==> src/rtl/axis_byte_packer.sv <==
// axis_byte_packer: packs an 8-bit AXI-stream LSB-first into N_BYTES-wide words with keep/last,
// buffered in a small first-word-fall-through FIFO with registered backpressure.
`default_nettype none

module axis_byte_packer #(
  parameter int N_BYTES    = 8,
  parameter int FIFO_DEPTH = 2,
  parameter int CNT_W      = 16
) (
  input  logic                 clk,
  input  logic                 reset,
  input  logic [7:0]           s_data,
  input  logic                 s_valid,
  input  logic                 s_last,
  output logic                 s_ready,
  output logic [8*N_BYTES-1:0] m_data,
  output logic [N_BYTES-1:0]   m_keep,
  output logic                 m_last,
  output logic                 m_valid,
  input  logic                 m_ready,
  output logic [CNT_W-1:0]     frame_cnt
);

  localparam int IDX_W  = (N_BYTES > 1) ? $clog2(N_BYTES) : 1;
  localparam int PTR_W  = (FIFO_DEPTH > 1) ? $clog2(FIFO_DEPTH) : 1;
  localparam int CNT_FW = $clog2(FIFO_DEPTH + 1);
  localparam int ENT_W  = 8*N_BYTES + N_BYTES + 1;

  typedef enum logic [0:0] {IDLE = 1'b0, COLLECT = 1'b1} state_t;

  state_t                 state;
  logic [8*N_BYTES-1:0]   acc;
  logic [N_BYTES-1:0]     keep;
  logic [IDX_W-1:0]       idx;
  logic [ENT_W-1:0]       mem [FIFO_DEPTH];
  logic [PTR_W-1:0]       wr_ptr;
  logic [PTR_W-1:0]       rd_ptr;
  logic [CNT_FW-1:0]      fifo_count;

  logic                   accept;
  logic                   complete;
  logic                   push;
  logic                   pop;
  logic [8*N_BYTES-1:0]   acc_next;
  logic [N_BYTES-1:0]     keep_next;
  logic [CNT_FW-1:0]      count_next;

  function automatic logic [PTR_W-1:0] ptr_inc(input logic [PTR_W-1:0] p);
    return (p == PTR_W'(FIFO_DEPTH - 1)) ? '0 : p + 1'b1;
  endfunction

  assign accept   = s_valid & s_ready;
  assign complete = (idx == IDX_W'(N_BYTES - 1)) | s_last;
  assign push     = accept & complete;
  assign pop      = m_valid & m_ready;

  assign m_valid = (fifo_count != '0);
  assign {m_data, m_keep, m_last} = mem[rd_ptr];

  // Merged view of the word including the current beat; this is what gets pushed.
  always_comb begin
    acc_next                 = acc;
    keep_next                = keep;
    acc_next[{idx, 3'b000} +: 8] = s_data;
    keep_next[idx]           = 1'b1;
  end

  always_comb begin
    count_next = fifo_count;
    if (push && !pop)
      count_next = fifo_count + 1'b1;
    else if (!push && pop)
      count_next = fifo_count - 1'b1;
  end

  always_ff @(posedge clk or posedge reset) begin
    if (reset) begin
      state      <= IDLE;
      acc        <= '0;
      keep       <= '0;
      idx        <= '0;
      wr_ptr     <= '0;
      rd_ptr     <= '0;
      fifo_count <= '0;
      s_ready    <= 1'b0;
      frame_cnt  <= '0;
      for (int i = 0; i < FIFO_DEPTH; i++)
        mem[i] <= '0;
    end else begin
      if (accept) begin
        case (state)
          IDLE:    if (!s_last) state <= COLLECT;
          COLLECT: if (s_last) state <= IDLE;
          default: state <= IDLE;
        endcase
        if (complete) begin
          acc  <= '0;
          keep <= '0;
          idx  <= '0;
        end else begin
          acc  <= acc_next;
          keep <= keep_next;
          idx  <= idx + 1'b1;
        end
      end
      if (push) begin
        mem[wr_ptr] <= {acc_next, keep_next, s_last};
        wr_ptr      <= ptr_inc(wr_ptr);
        if (s_last)
          frame_cnt <= frame_cnt + 1'b1;
      end
      if (pop)
        rd_ptr <= ptr_inc(rd_ptr);
      fifo_count <= count_next;
      // Registered ready: a full FIFO popped this cycle still refuses the beat.
      s_ready    <= (count_next < CNT_FW'(FIFO_DEPTH));
    end
  end

endmodule

`default_nettype wire

==> config.mk <==
export PLATFORM = asap7
export DESIGN_NAME = axis_byte_packer
export DESIGN_NICKNAME = d
export VERILOG_FILES = /design/src/rtl/axis_byte_packer.sv
export SDC_FILE = /design/constraint.sdc
export NUM_CORES = 1
export LEC_CHECK = 0
export ABC_AREA = 1
export BUFFER_PORTS_ARGS = -buffer_cell BUFx2_ASAP7_75t_R
export CAP_MARGIN = 10
export CORE_MARGIN = 1
export CORE_UTILIZATION = 40
export CORNER = TC
export DETAILED_ROUTE_END_ITERATION = 6
export GPL_TIMING_DRIVEN = 1
export SYNTH_ARGS = -nofsm -noshare
export SYNTH_HDL_FRONTEND = slang
export SYNTH_SLANG_ARGS = --single-unit
==> constraint.sdc <==
# times in ps, capacitances in fF
create_clock -name clk -period 1030 [get_ports clk]
set_input_delay 206 -clock clk [delete_from_list [all_inputs] [get_ports clk]]
set_output_delay 206 -clock clk [all_outputs]
set_load 1 [all_outputs]
* Word level (Yosys, flattened, before mapping)
Cells that the tools add are included. W data, S select, Z words.
Storage, ports and cells: bits in registers 242, latch bits 0, bits in writable memories 0, memory bits (read-only) 0, input port bits 13, output and inout bits 91, logic and storage cells 57, memories 0
Operators by class: add/subtract/negate cells 7, multipliers 0, div/mod/pow operators 0, order comparisons 6, equality and inequality tests 1, shifts and indexed selects 2, muxes and demuxes 16, bitwise operators 7, reduce and logical (&&, ||, !) cells 8
Operators with widths (count):
- $mux W73 | 4
- $bwmux W146 | 1
- $demux W73 S1 | 1
- $bwmux W64 | 1
- $mux W64 | 1
- $shift A8 B8 Y64 const A | 1
- $shiftx A8 B8 Y64 | 1
- $add A16 B1 Y16 const B | 1
- $mux W8 | 1
- $neg A6 Y8 | 1
- $or A8 B8 Y8 | 1
- $ge A2 B2 Y1 const B | 2
- $logic_and A1 B1 Y1 | 4
- $lt A3 B4 Y1 const B | 1
- $mux W2 | 2
- $not A1 Y2 | 2
- $add A3 B1 Y3 const B | 1
- $and A1 B1 Y1 | 3
- $demux W1 S3 | 1
- $eq A3 B3 Y1 const B | 1
- $ge A3 B1 Y1 const B | 1
- $mux W1 | 3
- $mux W3 | 1
- $add A1 B1 Y1 const B | 2
- 8 further kinds | 9

* Depth between registers and ports, before layout
Gate-level depths: netlist of run 1.
depth in word-level cells 8, depth in mapped cells 8

* Worst setup path before layout of run 1
OpenSTA, ideal clock, no wires.
kind input to register, from input port s_valid, to register mem[82] in the netlist's numbering, arrival time 367.6 ps, path slack 635.7 ps, cell stages on the path 7, path through NAND2x1 NOR2x2 NAND2x2 BUFx3 BUFx3 NAND2x1 OAI21x1
On the way: longest elaborated chain between the ends 2
Ends and longest elaborated chain:
- from (decl) | RTL line 13 | input logic s_valid,
- $and A1 B1 Y1 | RTL line 52 | assign accept = s_valid & s_ready;
- $and A1 B1 Y1 | RTL line 54 | assign push = accept & complete;
- to (signal, indexed assignment) | RTL line 107 | mem[wr_ptr] <= {acc_next, keep_next, s_last};
- to (decl) | RTL line 35 | logic [ENT_W-1:0] mem [FIFO_DEPTH];
No other way between the ends. A chain may end at the register's enable or synchronous reset.

* Worst setup path after layout of run 1
from register rd_ptr, to output port m_data[51]
On the way: longest elaborated chain between the ends 4
Ends and longest elaborated chain:
- from (decl) | RTL line 37 | logic [PTR_W-1:0] rd_ptr;
- from (signal assigned) | RTL line 113 | rd_ptr <= ptr_inc(rd_ptr);
- $not A1 Y2 (not written as such) | RTL line 58 | assign {m_data, m_keep, m_last} = mem[rd_ptr];
- $mux W73 (not written as such) (3 in series) | RTL line 58
- to (decl) | RTL line 16 | output logic [8*N_BYTES-1:0] m_data,
No other way between the ends. The select of a mux whose other input is x is not followed.

==> out/metrics.yaml, run 1 <==
timing:
  period_minus_slack_ps: 600
  hold_violations: 0
  rsz0062_at_grt: "no"
  slew_headroom_pct: -25.7
  max_freq_mhz: 1670
  tightest_slew_ps: 402
  slew_viol_final: 53
  tns_ps: 0
  clock_skew_ps: 8.89
  fin_crit_sh_pct: 58.2
  setup_viol: 0
setup_path:
  reg2reg_slack_ps: 562
  cp_data_required_time_ps: 824
  rr_endpoint: "mem[97]"
  max_stage_delay_ps: 63
  path_class: "reg2out"
  reg2regPathDepth: 7
  crit_fanout: 87
  arrival_ps: 394
  cp_cell_sequence: "BUFx6f, NOR2x1, AO21x1, BUFx2"
  critPathSlowestCell: "DFFASRHQNx1"
  end_kind: "output port"
  worstReg2RegStart: "s_ready"
  startpoint_type: "flop"
synth:
  ys_seq_area_share_pct: 51.9
  syn_area_um2: 177
  yosys_warnings: 1
  synthCells: 1175
  synth-seq-cells: 242
  syn_area_per_cell_um2: 0.151
  yosysUniqueCellTypes: 27
floorplanning:
  core_area_um2: 436
  die_width_um: 23.0
  die_area_um2: 530
  die_y_um: 23.0
  io_pins: 104
  rows: 77
  initial_core_util_pct: 40.6
power_and_ir_drop:
  internal_power_w: 0.000762
  pwr-share-seq_pct: 34.7
  pwr-share-clk_pct: 21.4
  switchingPower_w: 0.000502
  swShare_pct: 39.7
  cellPowerDensity_nw_per_um2: 6200
  p_leak_nw: 138
  power_frac_comb_pct: 43.9
  worst_ir_drop_vdd_mv: 2.49
layout:
  post-route-util_pct: 46.8
  area_growth_pct: 15.3
  diodes: 0
  layout.cells.non_filler: 1658
  final_cell_mix: "DFFASRHQNx1, TIEHIx1, AO21x1"
  postLayoutCellArea_um2: 204
  layout.nets: 1493
  drive_gt1_share_pct: 16.8
min_path:
  min_from: "mem[80]"
  hold_path_class: "reg2reg"
  min_path_cells: 1
  whs_endpoint: "mem[80]"
placement:
  dpl_cell_area_um2: 194
  port_buffers: 103
  dpl.cell_count: 1601
  hpwl_um: 2350
  gp_congestion: 0.552
run_status:
  violations: "slew limit"
  outcome: "complete, but fails checks"
route:
  drc: 0
  firstDrtPassIters: 4
  m3_length_um: 1750
  wl_per_cell_um: 2.24
  drt-initial-drc-count: 351
  wirelength_m2_um: 1530
  postRouteAntennaNets: 0
  vias_per_cell: 7.12
  wl_m4_um: 338
  totalWireLength_um: 3720
  vias: 11807
  highest_layer: "M6"
global_routing:
  grtUsageTotal_pct: 8.32
  overflow: 0
  grt_start_max_net_pins: 156
  grt_pass1_wl_um: 5780
  grt_pass1_vias: 10329
flow_run:
  cap_viol_max_count: 0
clock_tree:
  clk_pin_slew_ps: 16
  clk_path_buf_depth: 3
  numCtsBuffers: 30
  cts_max_level: 1
  clk_latency_ps: 104
  postCtsSetupBuffers: 0
  cts_resized: 0
  cts_root_buf: "BUFx4"
  ctsHoldBuffers: 0
  clock_sinks: 242
  cts_tree: "built"
[kinds of logic after synthesis]
| kind of cell | Yosys count | synth area share (%) |
|---|---|---|
| flip-flops | 242 | 51.9 |
| AO/OA/AOI/OAI | 441 | 26.2 |
| XOR/XNOR | 15 | 1.36 |
| other | 1 | 0.0247 |
| AND/OR/NAND/NOR | 274 | 14.0 |
| buffers and inverters | 202 | 6.57 |
[worst max-delay path: cells and delay by family (launching register included)]
family	cells	cell delay [ps]
AOI/OAI and AO/OA	1	32
and+or+nand+nor	1	43
buffers and inverters	2	63
DFF	1	63
[cells in the mapped netlist, drive strengths merged]
master	count	share of area, %
XOR2	14	1.3
TIEHI	1	0.025
NAND2	72	3.7
OR3	3	0.15
OR2	1	0.049
AND4	2	0.12
AOI21	7	0.46
NAND3	3	0.27
OA21	16	0.92
OAI21	132	8.7
DFFASRHQN	242	52
NOR2	136	6.8
AO22	2	0.16
AO21	227	11
AND2	38	1.9
BUF	82	3.6
NOR3	4	0.36
AND3	15	0.74
XNOR2	1	0.091
INV	120	3.0
OAI22	57	4.7
[flip-flops by register name, indices dropped and copies added (netlist names)]
name        flops
s_ready         1
idx             3
fifo_count      2
keep            8
acc            64
frame_cnt      16
rd_ptr          1
mem           146
wr_ptr          1
[power by group through the flow]
stage               Clock, W  Combinational (W)  Sequential, W
floorplan                  0           0.000465       0.000436
CTS                 0.000273           0.000561       0.000439
global route        0.000283           0.000590       0.000445
detailed placement         0           0.000559       0.000445
global placement           0           0.000556       0.000444
finish              0.000270           0.000555       0.000439
[how the worst max path moves through the flow]
stage | startpoint | endpoint | slack (ps) | cells after the start
2_1_floorplan | reset | acc[0] | 157 | 1
3_3_place_gp | s_valid | mem[4] | 433 | 6
3_5_place_dp | s_valid | mem[25] | 426 | 6
4_1_cts | rd_ptr | m_data[54] | 462 | 4
5_1_grt | rd_ptr | m_data[50] | 411 | 4
6_report | rd_ptr | m_data[51] | 430 | 4
[layer usage]
metal  GRT usage [%]  vias up
M4              2.14      105
M7                 0        -
M5              1.37        3
M6                 0        0
M1                 -     4241
M3              15.9      637
M2              21.6     6821
[per-stage QoR]
stage               hold WS, ps  power (W)  setup slack, ps
floorplan                  54.8   0.000902              157
global placement           56.0   0.000999              433
detailed placement         56.5    0.00100              426
CTS                        56.2    0.00127              462
global route               58.0    0.00132              411
finish                     55.6    0.00126              430
[final cells by class]
class	count	area (um^2)
fill	2236	232
timing repair buffer	114	9.17
clock buffer	55	9.05
tap	154	4.49
inverter	120	5.38
tie	242	10.6
multi-input combinational	730	73.5
sequential	242	91.7
clock inverter	1	0.0729
No activity file was read; power rests on OpenSTA's default activity.
==> run 2: changes to the inputs <==
--- a/config.mk
+++ b/config.mk
@@ -5,7 +5,7 @@
 export SDC_FILE = /design/constraint.sdc
 export NUM_CORES = 1
 export LEC_CHECK = 0
-export ABC_AREA = 1
+export ABC_AREA = 0
 export BUFFER_PORTS_ARGS = -buffer_cell BUFx2_ASAP7_75t_R
 export CAP_MARGIN = 10
 export CORE_MARGIN = 1
==> constraint.sdc (replaced) <==
# times in ps, capacitances in fF
create_clock -name clk -period 617 [get_ports clk]
set_input_delay 123.4 -clock clk [delete_from_list [all_inputs] [get_ports clk]]
set_output_delay 123.4 -clock clk [all_outputs]
set_load 1 [all_outputs]
==> run 2 against run 1 <==
Net effect:
- die area decreased by 0.13%
- cell area decreased by 0.72%
- largest cell class unchanged
- highest routed layer is now M5
- sequential share of layout area increased by 0.33 points
- largest power group unchanged
- worst setup slack got worse by 330 ps
- critical path depth unchanged
- worst hold slack got worse by 25 ps
- first-iteration DRC count increased by 4.3%
- total power increased by 67%
- the run now ends clean
- clock skew decreased by 0.32 ps
==> out/metrics.yaml, run 2 <==
synth:
  ys_seq_area_share_pct: 51.9  # +0.073 points
  syn_area_per_cell_um2: 0.146  # -3.3%
  synth.most_common_cell: "DFFASRHQNx1"
  synthTopCellsByArea: "DFFASRHQNx1, OA21x2, NAND2x1, INVx1, AO32x1"
  yosysUniqueCellTypes: 25  # -7.4%
  ys.flop_type: "DFFASRHQNx1"
  async_flop_share_pct: 100  # unchanged
  synth_xor_area_share_pct: 1.54  # +0.18 points
  syn_area_um2: 177  # -0.14%
  synth-compound-area-share_pct: 21.3  # -4.9 points
  synth_comb_area_leader: "compound AO/OA/AOI/OAI gates"
  synth_top_cell_by_area: "DFFASRHQNx1"
  synthSimpleGateAreaFrac_pct: 17.4  # +3.4 points
  synth-seq-cells: 242  # unchanged
  synthCells: 1214  # +3.3%
  yosys_warnings: 1  # unchanged
  synth_top_area_share_pct: 51.9  # +0.073 points
  synthTopCellsByCount: "DFFASRHQNx1, OA21x2, NAND2x1, INVx1, AO21x1"
  synth_adder_area_share_pct: 0  # unchanged
route:
  firstDrtPassIters: 4  # unchanged
  drc: 0  # unchanged
  vias_per_cell: 6.91  # -2.9%
  drt-initial-drc-count: 366  # +4.3%
  wl_per_cell_um: 2.11  # -6.1%
  postRouteAntennaNets: 0  # unchanged
  vias: 11760  # -0.40%
  totalWireLength_um: 3580  # -3.6%
setup_path:
  cp_data_required_time_ps: 494  # -330 ps
  arrival_ps: 391  # -3 ps
  max_stage_delay_ps: 117  # +54 ps
  cp_cell_sequence: "BUFx6f, NAND2x1, OA21x2, BUFx2"
  path_class: "reg2out"
  end_kind: "output port"
  crit_family: "flip-flops"
  startpoint_type: "flop"
  critPathSlowestCell: "DFFASRHQNx1"
  crit_fanout: 50  # -43%
  critical_path_buf_inv_count: 2  # unchanged
layout:
  drive_gt1_share_pct: 31.6  # +15 points
  largest_reg_flops: 146  # unchanged
  reg.largest.list: "mem x146, acc x64, frame_cnt x16"
  area_growth_pct: 14.6
  fillCellCount: 2258  # +0.98%
  final_cell_mix: "DFFASRHQNx1, TIEHIx1, OA21x2"
  diodes: 0  # unchanged
  multiInputGateArea_um2: 71.0  # -3.3%
  layout.nets: 1536  # +2.9%
  seq_area_um2: 91.7  # unchanged
  layout.cells.non_filler: 1701  # +2.6%
  regMostFlops: "mem"
  postLayoutCellArea_um2: 203  # -0.72%
clock_tree:
  ctsHoldBuffers: 0  # unchanged
  clk_latency_ps: 104  # about the same
  numCtsBuffers: 31  # +3.3%
  cts_max_level: 1  # unchanged
  cts_resized: 0  # unchanged
  postCtsSetupBuffers: 0  # unchanged
  cts_tree: "built"
  clock_sinks: 242  # unchanged
  clk_path_buf_depth: 3  # unchanged
  clk_pin_slew_ps: 15  # about the same
  cts_root_buf: "BUFx4"
timing:
  slew_viol_final: 0  # -100%
  tns_ps: 0  # unchanged
  clock_skew_ps: 8.57  # -0.322 ps
  max_freq_mhz: 1940
  rsz0062_at_grt: "no"
  tightest_slew_ps: 314  # -88.3 ps
  slew_headroom_pct: 1.88  # +28 points
  fin_crit_sh_pct: 83.4
  hold_violations: 0  # unchanged
  whs_ps: 30.6  # -25.0 ps
  period_minus_slack_ps: 514
  setup_ws_ps: 103  # -327 ps
  setup_viol: 0  # unchanged
power_and_ir_drop:
  worst_ir_drop_vdd_mv: 3.67  # +48%
  power_frac_comb_pct: 42.5  # -1.4 points
  cellPowerDensity_nw_per_um2: 10500  # +69%
  pwr-share-clk_pct: 19.3  # -2.1 points
  switchingPower_w: 0.000708  # +41%
  internal_power_w: 0.00141  # +85%
  p_leak_nw: 133  # -3.3%
  pwr-share-seq_pct: 38.2  # +3.5 points
  swShare_pct: 33.5  # -6.3 points
floorplanning:
  die_area_um2: 530  # -0.13%
  initial_core_util_pct: 40.6  # -0.057 points
  die_width_um: 23.0  # about the same
  rows: 77  # unchanged
  core_area_um2: 436  # unchanged
  io_pins: 104  # unchanged
  die_y_um: 23.0  # about the same
run_status:
  outcome: "complete, no violations"
placement:
  port_buffers: 103  # unchanged
  dpl_cell_area_um2: 194  # about the same
  place_ws_ps: 168  # -258 ps
  hpwl_um: 2310  # -1.7%
  dpl.cell_count: 1644  # +2.7%
  gp_congestion: 0.532  # -3.6%
flow_run:
  cap_viol_max_count: 0  # unchanged
global_routing:
  grt_start_max_net_pins: 128  # -18%
  grtUsageTotal_pct: 8.10  # -0.22 points
  overflow: 0  # unchanged
  grt_pass1_wl_um: 5650  # -2.1%
  grt_pass1_vias: 10518  # +1.8%
min_path:
  hold_path_class: "in2async"
run 2: changes by cell type after synthesis, moves of 56 or more:
| cell | previous run | this run |
|---|---|---|
| AO21x1 | 227 | 65 |
| AO32x1 | 0 | 57 |
| NAND2x1 | 69 | 204 |
| NOR2x1 | 134 | 19 |
| OA21x2 | 16 | 219 |
| OAI21x1 | 132 | 3 |
| OAI22x1 | 57 | 1 |
run 2: cell type report:
cell class	count	share of cell area [%]
repair buffers	120	4.73
multi-input cells	730	35.1
tie cells	242	5.23
clock buffers	57	4.04
flip-flops and latches	242	45.3
well taps	154	2.22
inverters	156	3.41
run 2: cells by family after synthesis:
logic type | Yosys count
other | 1
xor gates and xnor gates | 17
AOI/OAI and AO/OA | 364
DFF | 242
and+or+nand+nor | 349
buffers and inverters | 241
run 2: worst reg2reg max path: cells and delay by family, from the launching register on:
| kind | cells | stage delay, ps |
|---|---|---|
| and+or+nand+nor | 3 | 168 |
| AOI/OAI and AO/OA | 2 | 68 |
| buffers and inverters | 2 | 114 |
| DFF | 1 | 94 |
run 2: final timing paths:
kind / startpoint / cells after the start / end / slack, ps
worst max-delay path: rd_ptr / 4 / m_data[35] / 103
worst min-delay path: reset / 2 / mem[60] / 31
worst max register to register: idx[0] / 7 / mem[56] / 155
worst min register to register: mem[4] / 1 / mem[4] / 58
max in group asynchronous: reset / 3 / mem[84] / 430
min in group clk: s_last / 2 / mem[73] / 52
run 2: stage by stage:
stage / total power [W] / util (%)
2_1_floorplan: 0.00153 / -
3_3_place_gp: 0.00172 / 44.6
3_5_place_dp: 0.00173 / 44.6
4_1_cts: 0.00214 / 46.5
5_1_grt: 0.00221 / 46.5
6_report: 0.00212 / 46.5
run 2: metal layers:
layer | vias up | share of wire (%) | wire [um] | GRT usage, %
M1 | 4341 | - | - | -
M2 | 6817 | 41 | 1470 | 20.2
M3 | 509 | 49 | 1750 | 16.2
M4 | 93 | 8.0 | 288 | 1.81
M5 | 0 | 2.3 | 83 | 1.54
M6 | 0 | 0 | 0 | 0
M7 | - | 0 | 0 | 0
run 2: power by group through the flow:
stage / Sequential (W) / Combinational (W) / Clock, W
5_1_grt: 0.000821 / 0.000958 / 0.000433
6_report: 0.000809 / 0.000899 / 0.000409
3_3_place_gp: 0.000818 / 0.000903 / 0
2_1_floorplan: 0.000794 / 0.000732 / 0
4_1_cts: 0.000810 / 0.000913 / 0.000415
3_5_place_dp: 0.000819 / 0.000909 / 0
==> run 3: changes to the inputs <==
==> constraint.sdc (replaced) <==
# times in ps, capacitances in fF
create_clock -name clk -period 445 [get_ports clk]
set_input_delay 89 -clock clk [delete_from_list [all_inputs] [get_ports clk]]
set_output_delay 89 -clock clk [all_outputs]
set_load 1 [all_outputs]
==> run 3 against run 2 <==
Net effect:
- critical path depth stayed put
- clock power rose by 44%
- worst hold slack got worse by 27 ps
- highest routed layer unchanged
- via count down 0.31%
- register-to-register slack got worse by 66 ps
- critical endpoint is now m_data[34]
- non-clock buffer count down 1
- sequential power grew 37%
- die area unchanged
==> out/metrics.yaml, run 3 (same netlist as run 2, synthesis figures left out) <==
clock_tree:
  clock_sinks: 242  # unchanged
  cts_resized: 0  # unchanged
  numCtsBuffers: 30  # -3.2%
  cts_root_buf: "BUFx4"
  clk_latency_ps: 105  # about the same
  cts_max_level: 1  # unchanged
  postCtsSetupBuffers: 0  # unchanged
  clk_pin_slew_ps: 15  # about the same
  cts_tree: "built"
  clk_path_buf_depth: 3  # unchanged
  ctsHoldBuffers: 0  # unchanged
power_and_ir_drop:
  swShare_pct: 33.2  # -0.25 points
  pwr-share-seq_pct: 37.5  # -0.7 points
  cellPowerDensity_nw_per_um2: 14500  # +39%
  p_leak_nw: 135  # +1.5%
  worst_ir_drop_vdd_mv: 5.50  # +50%
  switchingPower_w: 0.000982  # +39%
  internal_power_w: 0.00197  # +40%
  power_frac_comb_pct: 42.6  # about the same
  pwr-share-clk_pct: 19.9  # +0.6 points
setup_path:
  path_class: "reg2out"
  startpoint_type: "flop"
  crit_fanout: 89  # +78%
  cp_data_required_time_ps: 356  # -138 ps
  end_kind: "output port"
  arrival_ps: 334  # -57 ps
  critPathSlowestCell: "DFFASRHQNx1"
  reg2regPathDepth: 7  # unchanged
  max_stage_delay_ps: 68  # -49 ps
  cp_cell_sequence: "BUFx10, NAND2x1, OA21x2, BUFx2"
  reg2reg_slack_ps: 89  # -66 ps
route:
  drt-initial-drc-count: 364  # -0.55%
  vias: 11723  # -0.31%
  wl_per_cell_um: 2.12  # +0.88%
  postRouteAntennaNets: 0  # unchanged
  totalWireLength_um: 3610  # +0.70%
  vias_per_cell: 6.90  # -0.14%
  firstDrtPassIters: 4  # unchanged
  drc: 0  # unchanged
timing:
  max_freq_mhz: 2370
  tightest_slew_ps: 163  # -151 ps
  setup_viol: 0  # unchanged
  slew_viol_final: 0  # unchanged
  slew_headroom_pct: 49.1  # +47 points
  period_minus_slack_ps: 423
  clock_skew_ps: 10.7  # +2.14 ps
  tns_ps: 0  # unchanged
  hold_violations: 0  # unchanged
  rsz0062_at_grt: "no"
  fin_crit_sh_pct: 95.0
  whs_ps: 3.70  # -26.9 ps
global_routing:
  grt_start_max_net_pins: 90  # -30%
  grt_pass1_vias: 10669  # +1.4%
  grt_pass1_wl_um: 5690  # +0.65%
  overflow: 0  # unchanged
  grtUsageTotal_pct: 8.21  # +0.11 points
floorplanning:
  die_y_um: 23.0  # unchanged
  core_area_um2: 436  # unchanged
  die_width_um: 23.0  # unchanged
  rows: 77  # unchanged
  io_pins: 104  # unchanged
  die_area_um2: 530  # unchanged
  initial_core_util_pct: 40.6  # unchanged
placement:
  port_buffers: 103  # unchanged
  gp_congestion: 0.540  # +1.5%
  hpwl_um: 2300  # -0.42%
layout:
  regMostFlops: "mem"
  drive_gt1_share_pct: 31.5  # -0.13 points
  reg.largest.list: "mem x146, acc x64, frame_cnt x16"
  final_cell_mix: "DFFASRHQNx1, TIEHIx1, OA21x2"
  area_growth_pct: 15.1
  diodes: 0  # unchanged
  layout.nets: 1534  # -0.13%
  largest_reg_flops: 146  # unchanged
run_status:
  outcome: "complete, no violations"
flow_run:
  cap_viol_max_count: 0  # unchanged
min_path:
  hold_path_class: "in2async"
[run 3: changes by cell type in the layout (fill, tap and decap cells not counted), sizes merged]
cell and change:
BUF -3
[run 3: path summary, 6_finish.rpt]
check | from | to
max | rd_ptr | m_data[34]
min | reset | mem[133]
max reg2reg | idx[2] | mem[122]
min reg2reg | mem[2] | mem[2]
max in group asynchronous | reset | mem[101]
min in group clk | s_last | mem[73]
[run 3: critical path, delay by kind of cell (launching register included)]
kind	cells	cell delay [ps]
buf+inv	2	66
simple gates	1	35
compound gates	1	27
flops	1	68
[run 3: power groups by stage]
stage	registers (W)	logic (W)	clock network [W]
floorplan	0.00110	0.00102	0
global placement	0.00112	0.00126	0
detailed placement	0.00112	0.00127	0
CTS	0.00111	0.00128	0.000597
global route	0.00113	0.00134	0.000620
finish	0.00111	0.00126	0.000587
[run 3: per-layer routing]
metal / wire, um / global-route usage, % / vias up
M1: - / - / 4336
M2: 1480 / 20.4 / 6764
M3: 1760 / 16.4 / 534
M4: 291 / 1.84 / 89
M5: 80 / 1.61 / 0
M6: 0 / 0 / 0
M7: 0 / 0 / -
[run 3: layout make-up]
cell class / instances / area, um^2
Clock buffer: 55 / 8.54
Fill cell: 2272 / 232
Inverter: 156 / 6.90
Multi-Input combinational cell: 730 / 71.0
Sequential cell: 242 / 91.7
Tap cell: 154 / 4.49
Tie cell: 242 / 10.6
Timing Repair Buffer: 119 / 10.0
[run 3: stage by stage]
stage,setup WS (ps),cells,instance area (um^2),power (W),util (%)
final,22.2,1698,203,0.00296,46.7
after floorplan,30.8,1455,187,0.00212,-
after CTS,27.2,1698,203,0.00299,46.7
after detailed placement,90.3,1643,195,0.00240,44.7
after global placement,93.9,1643,195,0.00239,44.7
after global routing,11.3,1698,203,0.00309,46.7
